**src/rtl/tl_timed_cntr.sv**
```systemverilog
// -----------------------------------------------------------------------------
// tl_timed_cntr
//
// Timed sequencer for a two-road intersection. A Moore FSM steps through the
// four phases A green -> A yellow -> B green -> B yellow. The road sensors and
// a per-state dwell timer decide when each phase ends:
//   - a green phase lasts at least MIN_GREEN cycles;
//   - a green phase ends after MAX_GREEN cycles if the other road is waiting;
//   - a yellow phase lasts exactly YELLOW cycles, whatever the sensors do.
//
// Parameters
//   MIN_GREEN : minimum green dwell in cycles          (1 <= MIN_GREEN)
//   MAX_GREEN : forced-exit green dwell in cycles      (MIN_GREEN <= MAX_GREEN <= 2^TW-1)
//   YELLOW    : exact yellow dwell in cycles           (1 <= YELLOW <= 2^TW)
//   TW        : dwell timer width
//
// Ports
//   clk      in   1   rising-edge clock
//   reset_n  in   1   asynchronous active-low reset
//   Ta       in   1   traffic present on road A
//   Tb       in   1   traffic present on road B
//   cs       out  2   current state: S0=00 S1=01 S2=10 S3=11 (registered)
//   La       out  2   road A light: green=00 yellow=01 red=10 (decoded from cs)
//   Lb       out  2   road B light: same encoding as La
//   tmr      out  TW  cycles spent in the current state, from 0, saturating
// -----------------------------------------------------------------------------
module tl_timed_cntr #(
    parameter int MIN_GREEN = 4,
    parameter int MAX_GREEN = 16,
    parameter int YELLOW    = 3,
    parameter int TW        = 5
) (
    input  logic          clk,
    input  logic          reset_n,
    input  logic          Ta,
    input  logic          Tb,
    output logic [1:0]    cs,
    output logic [1:0]    La,
    output logic [1:0]    Lb,
    output logic [TW-1:0] tmr
);

    // Phase encoding is visible on cs, so the values are fixed.
    typedef enum logic [1:0] {
        S0_A_GREEN  = 2'b00,
        S1_A_YELLOW = 2'b01,
        S2_B_GREEN  = 2'b10,
        S3_B_YELLOW = 2'b11
    } state_t;

    localparam logic [1:0] LIGHT_GREEN  = 2'b00;
    localparam logic [1:0] LIGHT_YELLOW = 2'b01;
    localparam logic [1:0] LIGHT_RED    = 2'b10;

    // The timer holds the number of cycles already spent in the state, so a
    // dwell of N cycles ends on the edge that samples tmr = N-1.
    localparam logic [TW-1:0] MIN_LAST = TW'(MIN_GREEN - 1);
    localparam logic [TW-1:0] MAX_LAST = TW'(MAX_GREEN - 1);
    localparam logic [TW-1:0] YEL_LAST = TW'(YELLOW - 1);
    localparam logic [TW-1:0] TMR_SAT  = {TW{1'b1}};

    state_t        r_state;
    state_t        w_next_state;
    logic [TW-1:0] r_tmr;
    logic [TW-1:0] w_tmr_next;
    logic          w_min_done;
    logic          w_max_done;
    logic          w_yel_done;
    logic          w_state_change;

    // -------------------------------------------------------------------------
    // Dwell qualifiers shared by both roads' green and yellow phases.
    // -------------------------------------------------------------------------
    assign w_min_done = (r_tmr >= MIN_LAST);
    assign w_max_done = (r_tmr >= MAX_LAST);
    assign w_yel_done = (r_tmr == YEL_LAST);

    // -------------------------------------------------------------------------
    // Next-state logic. A green phase ends early when its own road empties
    // (after the minimum), or is forced to end when the other road has waited
    // for the maximum. Both terms are ORed, so they can never conflict.
    // Yellow ignores the sensors completely.
    // -------------------------------------------------------------------------
    always_comb begin
        // NOTE: default assigned first so every path drives the signal and no latch is inferred.
        w_next_state = r_state;
        unique case (r_state)
            S0_A_GREEN: begin
                if ((w_min_done && !Ta) || (w_max_done && Tb))
                    w_next_state = S1_A_YELLOW;
            end
            S1_A_YELLOW: begin
                if (w_yel_done)
                    w_next_state = S2_B_GREEN;
            end
            S2_B_GREEN: begin
                if ((w_min_done && !Tb) || (w_max_done && Ta))
                    w_next_state = S3_B_YELLOW;
            end
            S3_B_YELLOW: begin
                if (w_yel_done)
                    w_next_state = S0_A_GREEN;
            end
            default: w_next_state = S0_A_GREEN;
        endcase
    end

    // -------------------------------------------------------------------------
    // Dwell timer: restarts at 0 on entry to a new state and otherwise counts
    // up, sticking at all-ones so a long starvation hold never wraps back into
    // the short-dwell range.
    // -------------------------------------------------------------------------
    assign w_state_change = (w_next_state != r_state);

    always_comb begin
        w_tmr_next = r_tmr;
        if (w_state_change)
            w_tmr_next = '0;
        else if (r_tmr != TMR_SAT)
            w_tmr_next = r_tmr + TW'(1);
    end

    // -------------------------------------------------------------------------
    // State and timer registers.
    // -------------------------------------------------------------------------
    always_ff @(posedge clk or negedge reset_n) begin
        if (!reset_n) begin
            r_state <= S0_A_GREEN;
            r_tmr   <= '0;
        end else begin
            // NOTE: non-blocking so every register samples pre-edge values.
            r_state <= w_next_state;
            r_tmr   <= w_tmr_next;
        end
    end

    // -------------------------------------------------------------------------
    // Moore output decode from the registered state only; lights change in the
    // same cycle as cs. The 2'b11 light code is never produced.
    // -------------------------------------------------------------------------
    always_comb begin
        La = LIGHT_RED;
        Lb = LIGHT_RED;
        unique case (r_state)
            S0_A_GREEN:  begin La = LIGHT_GREEN;  Lb = LIGHT_RED;    end
            S1_A_YELLOW: begin La = LIGHT_YELLOW; Lb = LIGHT_RED;    end
            S2_B_GREEN:  begin La = LIGHT_RED;    Lb = LIGHT_GREEN;  end
            S3_B_YELLOW: begin La = LIGHT_RED;    Lb = LIGHT_YELLOW; end
            default:     begin La = LIGHT_RED;    Lb = LIGHT_RED;    end
        endcase
    end

    assign cs  = r_state;
    assign tmr = r_tmr;

endmodule

```
**config.mk**
```make
export PLATFORM = asap7
export DESIGN_NAME = tl_timed_cntr
export DESIGN_NICKNAME = d
export VERILOG_FILES = /design/src/rtl/tl_timed_cntr.sv
export SDC_FILE = /design/constraint.sdc
export NUM_CORES = 1
export LEC_CHECK = 0
export BUFFER_PORTS_ARGS = -buffer_cell BUFx2_ASAP7_75t_R
export CAP_MARGIN = 15
export CORE_MARGIN = 0.5
export CORE_UTILIZATION = 35
export CORNER = TC
export CTS_CLUSTER_DIAMETER = 10
export DETAILED_ROUTE_END_ITERATION = 6
export SKIP_CTS_REPAIR_TIMING = 1
export SLEW_MARGIN = 25
export SYNTH_ARGS = -nofsm -noshare
export SYNTH_HDL_FRONTEND = slang
export SYNTH_SLANG_ARGS = --single-unit
export TNS_END_PERCENT = 10
```
**constraint.sdc**
```tcl
# times in ps, capacitances in fF
create_clock -name clk -period 550 [get_ports clk]
set_clock_uncertainty 15 [all_clocks]
set_input_delay 110 -clock clk [delete_from_list [all_inputs] [get_ports clk]]
set_output_delay 110 -clock clk [all_outputs]
set_load 10 [all_outputs]
```
== Yosys cells after proc, flatten, opt, wreduce, memory -nomap -nowiden ==
Index checks and enable logic that the tools add are counted.

* Add/subtract/negate cells: 1
* Order comparisons: 2
* Eq/ne operators: 6
* Reductions and logical operators: 12
* Mux-type cells: 9

{| class="wikitable"
|+ Operators by type and width
! kind !! count
|-
| 2-bit one-hot mux with 3 select lines || 2
|-
| 5-bit 2-to-1 mux || 2
|-
| 2-bit 2-to-1 mux || 4
|-
| 2-bit one-hot mux with 4 select lines || 1
|-
| 5-bit by 1-bit adder with 5-bit output, second input constant || 1
|-
| 5-bit by 2-bit == test with 1-bit output, second input constant || 1
|-
| 5-bit by 2-bit >= comparator with 1-bit output, second input constant || 1
|-
| 5-bit by 4-bit >= comparator with 1-bit output, second input constant || 1
|-
| 5-bit inequality test, second input constant || 1
|-
| 2-bit == test, second input constant || 2
|-
| 1-bit logical AND || 4
|-
| 2-bit OR reduction || 2
|-
| 2-bit by 1-bit == test with 1-bit output, second input constant || 1
|-
| 1-bit logical NOT || 2
|-
| 2-bit logical NOT || 1
|-
| 1-bit logical OR || 2
|-
| 2-bit inequality test || 1
|-
| 2-bit nonzero test || 1
|}

* Logic and storage cells: 32
* Flip-flop bits (word level): 7

== Longest topological paths before layout ==
Gate-level depths: netlist of the first run.

* Depth in word-level cells: 7
* Gate-level depth with buffers: 6
* Mapped depth without buffers: 4

== Worst setup path before layout of the first run ==
OpenSTA, ideal clock, no wires.

* Kind: reg-to-output
* Start: reg r_state[1] (netlist: cs[1])
* End: out cs[1]
* Cell stages (with the launch flop): 3
* Path slack: 197.8 ps
* Required time: 425.0 ps
* Arrival time: 227.2 ps
* Path through: DFFASRHQNx1 -> INVx2 -> BUFx2

{| class="wikitable"
|+ RTL lines
! element !! RTL line !! text
|-
| start, declared || 62 || <nowiki>state_t r_state;</nowiki>
|-
| start signal, assigned || 132 || <nowiki>r_state <= w_next_state;</nowiki>
|-
| end, declared || 37 || <nowiki>output logic [1:0] cs,</nowiki>
|}

No word-level cell between the ends.

== Worst setup path after layout of the first run ==
* Start: reg r_tmr[3] (netlist: tmr[3])
* End: out tmr[3]

{| class="wikitable"
|+ RTL lines
! element !! RTL line !! text
|-
| start, declared || 64 || <nowiki>logic [TW-1:0] r_tmr;</nowiki>
|-
| start signal, assigned || 133 || <nowiki>r_tmr <= w_tmr_next;</nowiki>
|-
| end, declared || 40 || <nowiki>output logic [TW-1:0] tmr</nowiki>
|}

No word-level cell between the ends.

==> impl_metrics.tcl, run 1 <==
set metrics [dict create \
    cap_violations 0 \
    cp_num_buf_inv 2 \
    synth_cells 52 \
    max_freq_mhz 3090 \
    yosysWarnings 1 \
    synth_area_leaders "DFFASRHQNx1, AOI211x1, NOR2x1, OR3x1, INVx1" \
    vias_per_cell 5.00 \
    hpwl_um 90.6 \
    drtIter0Drc 8 \
    vias 525 \
    final_layout_size_suffix_gt1_frac 0.425 \
    vdd_drop_max_v 0.00501 \
    coreArea_um2 18.9 \
    synth_commonest_cells "DFFASRHQNx1, INVx1, NOR2x1, OR3x1" \
    area_growth_pct 30.9 \
    ys.flop_type "DFFASRHQNx1" \
    wire_per_inst_um 1.03 \
    first_pass_iters 2 \
    synthDistinctLibCells 25 \
    avgSynthCellArea_um2 0.133 \
    drc 0 \
    overflow 0 \
    cp_slowest_stage_delay_ps 92 \
    start_util 0.367 \
    synth_top_area_frac 0.383 \
    port_buffers 14 \
    hold_violations 0 \
    globalplace.congestion 0.481 \
    seq_area_frac_synth 0.383 \
    min_period_ps 324 \
    clk_latency_ps 37 \
    grt_pass1_wl_um 196 \
    setup_viol 0 \
    finalSetupTns_ps 0 \
    end_kind "output pin" \
    critPathMaxFanout 9 \
    hold_path.class "primary input to async pin" \
    wirelength_um 108 \
    maxSlewViolCount 0 \
    diodes 0 \
    nets 78 \
    cellLeakagePower_nw 5.43 \
    fillers 113 \
    yosysTopAreaCell "DFFASRHQNx1" \
    rows 16 \
    clk_pin_slew_worst_paths_ps 14 \
    die_x_um 5.45 \
    grt_setup_unrepaired "false" \
    grt_max_degree 10 \
    first_global_vias 492 \
    h-tree-depth 1 \
    drtAntennaViolNets 0 \
    ys_ff_latch 7 \
    crit_path_cell_trace "INVx1, BUFx2" \
    p_per_area_nw_per_um2 18100 \
    status "finished clean" \
    die_y_um 5.45 \
    cts_tree "built" \
    die_area_um2 29.7 \
    io_pins 15 \
    grt_usage 0.0556 \
    utilization 0.480 \
    cp_data_required_time_ps 425 \
    slowest_stage "DFFASRHQNx1" \
    critPathKind "register to output pin" \
    synthArstFlopShare 1.00 \
    tightest_slew_ps 89.5 \
    clock_path_buffers 2 \
    slew_headroom 0.720 \
    startpoint_type "register" \
    post-route-period-util 0.589 \
    cp.arrival_ps 199 \
    cts_root_buffer "BUFx2" \
    cts.sinks 7 \
    crit_family "flip-flops" \
    syn_area_um2 6.93 \
    cts_buffers 3 \
]
## worst reg2reg max path, delay by kind of cell (launching register included)
kind | cells | stage delay, ps
AO/OA/AOI/OAI | 3 | 97
flip-flops | 1 | 85
AND/OR/NAND/NOR | 1 | 52
## through the flow
step / area (um^2) / power (W) / worst slack (ps) / instances / hold slack (ps)
2_1_floorplan: 7.19 / 0.000140 / 198 / 58 / 71.8
3_3_place_gp: 8.78 / 0.000153 / 263 / 101 / 79.3
3_5_place_dp: 8.78 / 0.000152 / 263 / 101 / 81.1
4_1_cts: 9.07 / 0.000165 / 226 / 105 / 52.5
5_1_grt: 9.07 / 0.000171 / 218 / 105 / 51.0
6_report: 9.07 / 0.000164 / 226 / 105 / 52.8
## cells by family (layout without fill, tap and decap cells)
kind of cell | after synthesis | after routing | share of synthesized area
AOI/OAI and AO/OA | 10 | 10 | 0.171
DFF | 7 | 7 | 0.383
xor gates and xnor gates | 1 | 1 | 0.0232
and+or+nand+nor | 21 | 21 | 0.301
other | 1 | 7 | 0.00632
buffers and inverters | 12 | 27 | 0.116
## where the power goes
part           switching (W)  internal (W)
sequential         0.0000166     0.0000267
clock             0.00000520    0.00000729
combinational      0.0000728     0.0000355
## layer usage
metal / vias to the layer above / GRT usage / routed length [um]
M1: 204 / - / -
M2: 262 / 0.132 / 43
M3: 43 / 0.0893 / 46
M4: 16 / 0.0134 / 10
M5: 0 / 0.0447 / 8
M6: 0 / 0 / 0
M7: - / 0 / 0
## area by class of cell
cell class	instances	area, um^2	area share
tap	32	0.933	0.103
multi-input combinational	32	3.43	0.378
sequential	7	2.65	0.293
clock buffer	4	0.292	0.0322
inverter	9	0.437	0.0482
timing repair buffer	14	1.02	0.113
tie	7	0.306	0.0338
## path summary, 6_finish.rpt
kind                            depth (start not counted)    start      to  slack, ps
worst max-delay path                                    2   tmr[3]  tmr[3]        226
worst min-delay path                                    1  reset_n  tmr[2]         53
worst max register to register                          4   tmr[1]   cs[0]        285
worst min register to register                          3   tmr[0]  tmr[2]         80
max in group asynchronous                               1  reset_n   cs[1]        454
min in group clk                                        3   tmr[0]  tmr[2]         80
## sequential cells by signal, indices dropped and copies added (netlist names)
name	count
cs	2
tmr	5
## cells in the final DEF, fill, tap and decap left out
cell | synthesis | layout
INVx1 | 7 | 7
INVx3 | 1 | 1
INVx2 | 1 | 1
AO21x2 | 1 | 1
OAI21x1 | 1 | 1
NOR2x2 | 1 | 1
TIEHIx1 | 1 | 7
AO32x1 | 1 | 1
NOR3x1 | 1 | 1
AND2x2 | 3 | 3
OR4x1 | 2 | 2
DFFASRHQNx1 | 7 | 7
NOR2x1 | 4 | 4
OA21x2 | 2 | 2
NAND2x2 | 1 | 1
XNOR2x2 | 1 | 1
AO21x1 | 2 | 2
OR3x1 | 4 | 4
AOI211x1 | 2 | 2
BUFx2 | 1 | 18
OA211x2 | 1 | 1
OR5x1 | 1 | 1
NAND2x1 | 3 | 3
OR2x2 | 1 | 1
No activity file was read; power rests on OpenSTA's default activity.
==> run 2, diff against run 1 <==
Clock period 550 ps to 313 ps, I/O delays scaled along.
==> impl_metrics.tcl, run 2 (synthesis gave the netlist of run 1 again) <==
set metrics [dict create \
    status "finished clean" \
    slew_headroom 0.716 \
    reg2reg_to "cs[0]" \
    design_power_total_w 0.000291 \
    min_period_ps 280 \
    final_layout_size_suffix_gt1_frac 0.425 \
    vdd_drop_max_v 0.00983 \
    fillers 100 \
    cts.sinks 7 \
    max_freq_mhz 3570 \
    die_x_um 5.45 \
    startpoint_type "register" \
    setup_viol 0 \
    clock_path_buffers 2 \
    reg2reg_from "tmr[1]" \
    io_pins 15 \
    cp_data_required_time_ps 235 \
    final_common_cell "BUFx2" \
    drtAntennaViolNets 0 \
    regArea_um2 2.65 \
    placed_cell_area_um2 8.79 \
    cts_tree "built" \
    critPathMaxFanout 9 \
    cts_root_buffer "BUFx2" \
    wirelength_um 124 \
    die_y_um 5.45 \
    nets 78 \
    r2r_setup_slack_ps 52 \
    grt_max_degree 10 \
    clk_latency_ps 38 \
    critPathKind "register to output pin" \
    h-tree-depth 1 \
    wire_per_inst_um 1.18 \
    maxSlewViolCount 0 \
    vias_per_cell 5.05 \
    die_area_um2 29.7 \
    hold_path.class "primary input to async pin" \
    grt_pass1_wl_um 209 \
    cp.arrival_ps 202 \
    largest_reg_flops 5 \
    rows 16 \
    multiInputGateArea_um2 3.43 \
    globalplace.congestion 0.472 \
    drc 0 \
    finalSetupTns_ps 0 \
    p_per_area_nw_per_um2 32100 \
    first_global_vias 503 \
    port_buffers 14 \
    cap_violations 0 \
    diodes 0 \
    drtIter0Drc 0 \
    clk_pin_slew_worst_paths_ps 16 \
    grt_usage 0.0608 \
    cellLeakagePower_nw 5.45 \
    overflow 0 \
    layout_common_cells "BUFx2, INVx1, DFFASRHQNx1, TIEHIx1" \
    coreArea_um2 18.9 \
    cts_buffers 3 \
    rr_worst_depth 4 \
    area_growth_pct 31.1 \
    post-route-period-util 0.895 \
    first_pass_iters 1 \
    hpwl_um 99.8 \
    end_kind "output pin" \
    postLayoutCellArea_um2 9.08 \
    hold_violations 0 \
    tightest_slew_ps 90.9 \
    grt_setup_unrepaired "false" \
    start_util 0.367 \
    vias 530 \
]
==> run 2: stage by stage <==
stage	std cells	worst slack, ps	util	hold slack [ps]
finish	105	33.0	0.481	4.42
global route	105	25.0	0.481	3.04
CTS	105	33.9	0.481	5.05
detailed placement	101	54.7	0.465	47.2
global placement	101	56.8	0.465	46.9
floorplan	58	6.70	-	26.4
==> run 2: routing by layer <==
metal / part of all wire / wire length, um / vias up / global-route usage
M2: 0.41 / 51 / 283 / 0.136
M7: 0 / 0 / - / 0
M1: - / - / 205 / -
M3: 0.45 / 56 / 29 / 0.111
M5: 0.073 / 9 / 0 / 0.0401
M4: 0.056 / 7 / 13 / 0.0149
M6: 0 / 0 / 0 / 0
==> run 2: worst max path at each step <==
stage                       from  endpoint  slack (ps)  cells past startpoint
after global routing      tmr[3]    tmr[3]          25                      2
after global placement     cs[1]    tmr[2]          57                      4
after floorplan            cs[1]    tmr[0]           7                      5
after detailed placement  tmr[1]     cs[0]          55                      4
final                     tmr[3]    tmr[3]          33                      2
after CTS                 tmr[3]    tmr[3]          34                      2
==> run 2: cell type report <==
cell class                      instances  area share
Clock buffer                            4      0.0321
Inverter                                9      0.0498
Multi-Input combinational cell         32       0.377
Sequential cell                         7       0.292
Tap cell                               32       0.103
Tie cell                                7      0.0337
Timing Repair Buffer                   14       0.112
==> run 2: critical path: stages, from the launching register on <==
cell and delay [ps]:
DFFASRHQNx1 94, INVx1 25, BUFx2 42
==> run 2: power breakdown <==
part	total, W	internal, W	switching, W
logic	0.000191	0.0000627	0.000129
clock network	0.0000232	0.0000129	0.0000103
registers	0.0000770	0.0000469	0.0000301
total	0.000291	0.000122	0.000169
==> run 3, diff against run 2 <==
Settings changed: CELL_PAD_IN_SITES_DETAIL_PLACEMENT set to 0, CELL_PAD_IN_SITES_GLOBAL_PLACEMENT set to 2, CORE_UTILIZATION 35 to 31, PLACE_DENSITY_LB_ADDON set to 0.1.
Clock period 313 ps to 320 ps, I/O delays scaled along.
==> impl_metrics.tcl, run 3 (synthesis gave the netlist of run 1 again) <==
set metrics [dict create \
    rr_worst_depth 4 \
    p_per_area_nw_per_um2 32000 \
    setup_viol 0 \
    grt_setup_unrepaired "false" \
    reg2reg_from "tmr[1]" \
    routed.top_layer "M5" \
    grt_pass1_wl_um 214 \
    crit_path_cell_trace "INVx1, BUFx2" \
    combPwrFrac 0.636 \
    port_buffers 14 \
    power.internal_w 0.000129 \
    critPathMaxFanout 9 \
    cts_tree "built" \
    cap_violations 0 \
    coreArea_um2 21.3 \
    clk_latency_ps 38 \
    hold_path.class "primary input to async pin" \
    tightest_slew_ps 92.7 \
    cellLeakagePower_nw 5.67 \
    slew_headroom 0.710 \
    final_layout_size_suffix_gt1_frac 0.425 \
    cp_slowest_stage_delay_ps 95 \
    final_common_cell "BUFx2" \
    overflow 0 \
    drtAntennaViolNets 0 \
    cts_buffers 3 \
    switchingPower_w 0.000167 \
    worstSetupStartpoint "tmr[3]" \
    clk_pin_slew_worst_paths_ps 17 \
    hpwl_um 99.4 \
    grt_usage 0.0531 \
    critPathKind "register to output pin" \
    h-tree-depth 1 \
    maxSlewViolCount 0 \
    area_growth_pct 33.7 \
    cp_data_required_time_ps 241 \
    drc 0 \
    vdd_drop_max_v 0.00870 \
    m3_length_um 62 \
    p_seq_frac 0.251 \
    io_pins 15 \
    min_period_ps 288 \
    first_global_vias 522 \
    cp.arrival_ps 209 \
    nets 78 \
    largest_reg_flops 5 \
    wire_per_inst_um 1.20 \
    place_ws_ps 60.5 \
    hold_violations 0 \
    die_y_um 5.73 \
    swShare 0.563 \
    drtIter0Drc 4 \
    layout_common_cells "BUFx2, INVx1, DFFASRHQNx1, TIEHIx1" \
    wl_m4_um 8 \
    cts_root_buffer "BUFx2" \
    slowest_stage "DFFASRHQNx1" \
    rows 17 \
    m2Wirelength_um 50 \
    end_kind "output pin" \
    start_util 0.325 \
    grt_max_degree 10 \
    die_area_um2 32.8 \
    die_x_um 5.73 \
    power_frac_clock 0.112 \
    globalplace.congestion 0.478 \
    finalSetupTns_ps 0 \
    startpoint_type "register" \
    cts.sinks 7 \
    setup_ws_ps 31.6 \
    clock_path_buffers 2 \
    max_freq_mhz 3470 \
    status "finished clean" \
    vias_per_cell 4.87 \
    wirelength_um 128 \
    vias 521 \
    first_pass_iters 2 \
    diodes 0 \
    post-route-period-util 0.901 \
]
## run 3: cell count changes in the layout (fill, tap and decap cells not counted)
| cell | previous run | this run |
|---|---|---|
| BUFx10 | 0 | 1 |
| BUFx2 | 18 | 17 |
| INVx2 | 0 | 1 |
| INVx3 | 2 | 1 |
## run 3: layout make-up
type,count,area [um^2]
well taps,34,0.991
inverters,9,0.437
clock buffers,4,0.423
multi-input cells,32,3.43
fillers,123,12.1
tie cells,7,0.306
repair buffers,14,1.02
flip-flops and latches,7,2.65
## run 3: path summary, 6_finish.rpt
| path | slack, ps | endpoint |
|---|---|---|
| max | 32 | tmr[3] |
| min | 3 | tmr[2] |
| max reg2reg | 56 | cs[0] |
| min reg2reg | 80 | tmr[2] |
| max in group asynchronous | 271 | cs[1] |
| min in group clk | 80 | tmr[2] |
## run 3: power by group through the flow
stage | combinational (W) | clock (W) | sequential, W
final | 0.000189 | 0.0000332 | 0.0000745
after detailed placement | 0.000188 | 0 | 0.0000750
after global placement | 0.000191 | 0 | 0.0000757
after CTS | 0.000189 | 0.0000334 | 0.0000744
after floorplan | 0.000165 | 0 | 0.0000746
after global routing | 0.000194 | 0.0000345 | 0.0000762
## run 3: per-stage QoR
| step | util | std cells | hold WS, ps | instance area, um^2 | power (W) |
|---|---|---|---|---|---|
| floorplan | - | 58 | 27.8 | 7.19 | 0.000240 |
| global placement | 0.415 | 103 | 48.0 | 8.84 | 0.000267 |
| detailed placement | 0.415 | 103 | 48.4 | 8.84 | 0.000263 |
| CTS | 0.434 | 107 | 3.45 | 9.26 | 0.000297 |
| global route | 0.434 | 107 | 2.70 | 9.26 | 0.000305 |
| finish | 0.434 | 107 | 3.45 | 9.26 | 0.000296 |
## run 3: metal layers
metal	vias up	global-route usage
M7	-	0
M6	0	0
M5	0	0.0339
M4	14	0.0139
M3	38	0.0965
M2	265	0.119
M1	204	-
## run 3: critical path, delay by kind of cell, from the launching register on
family / cells / cell delay (ps)
buffers and inverters: 2 / 73
flip-flops: 1 / 95
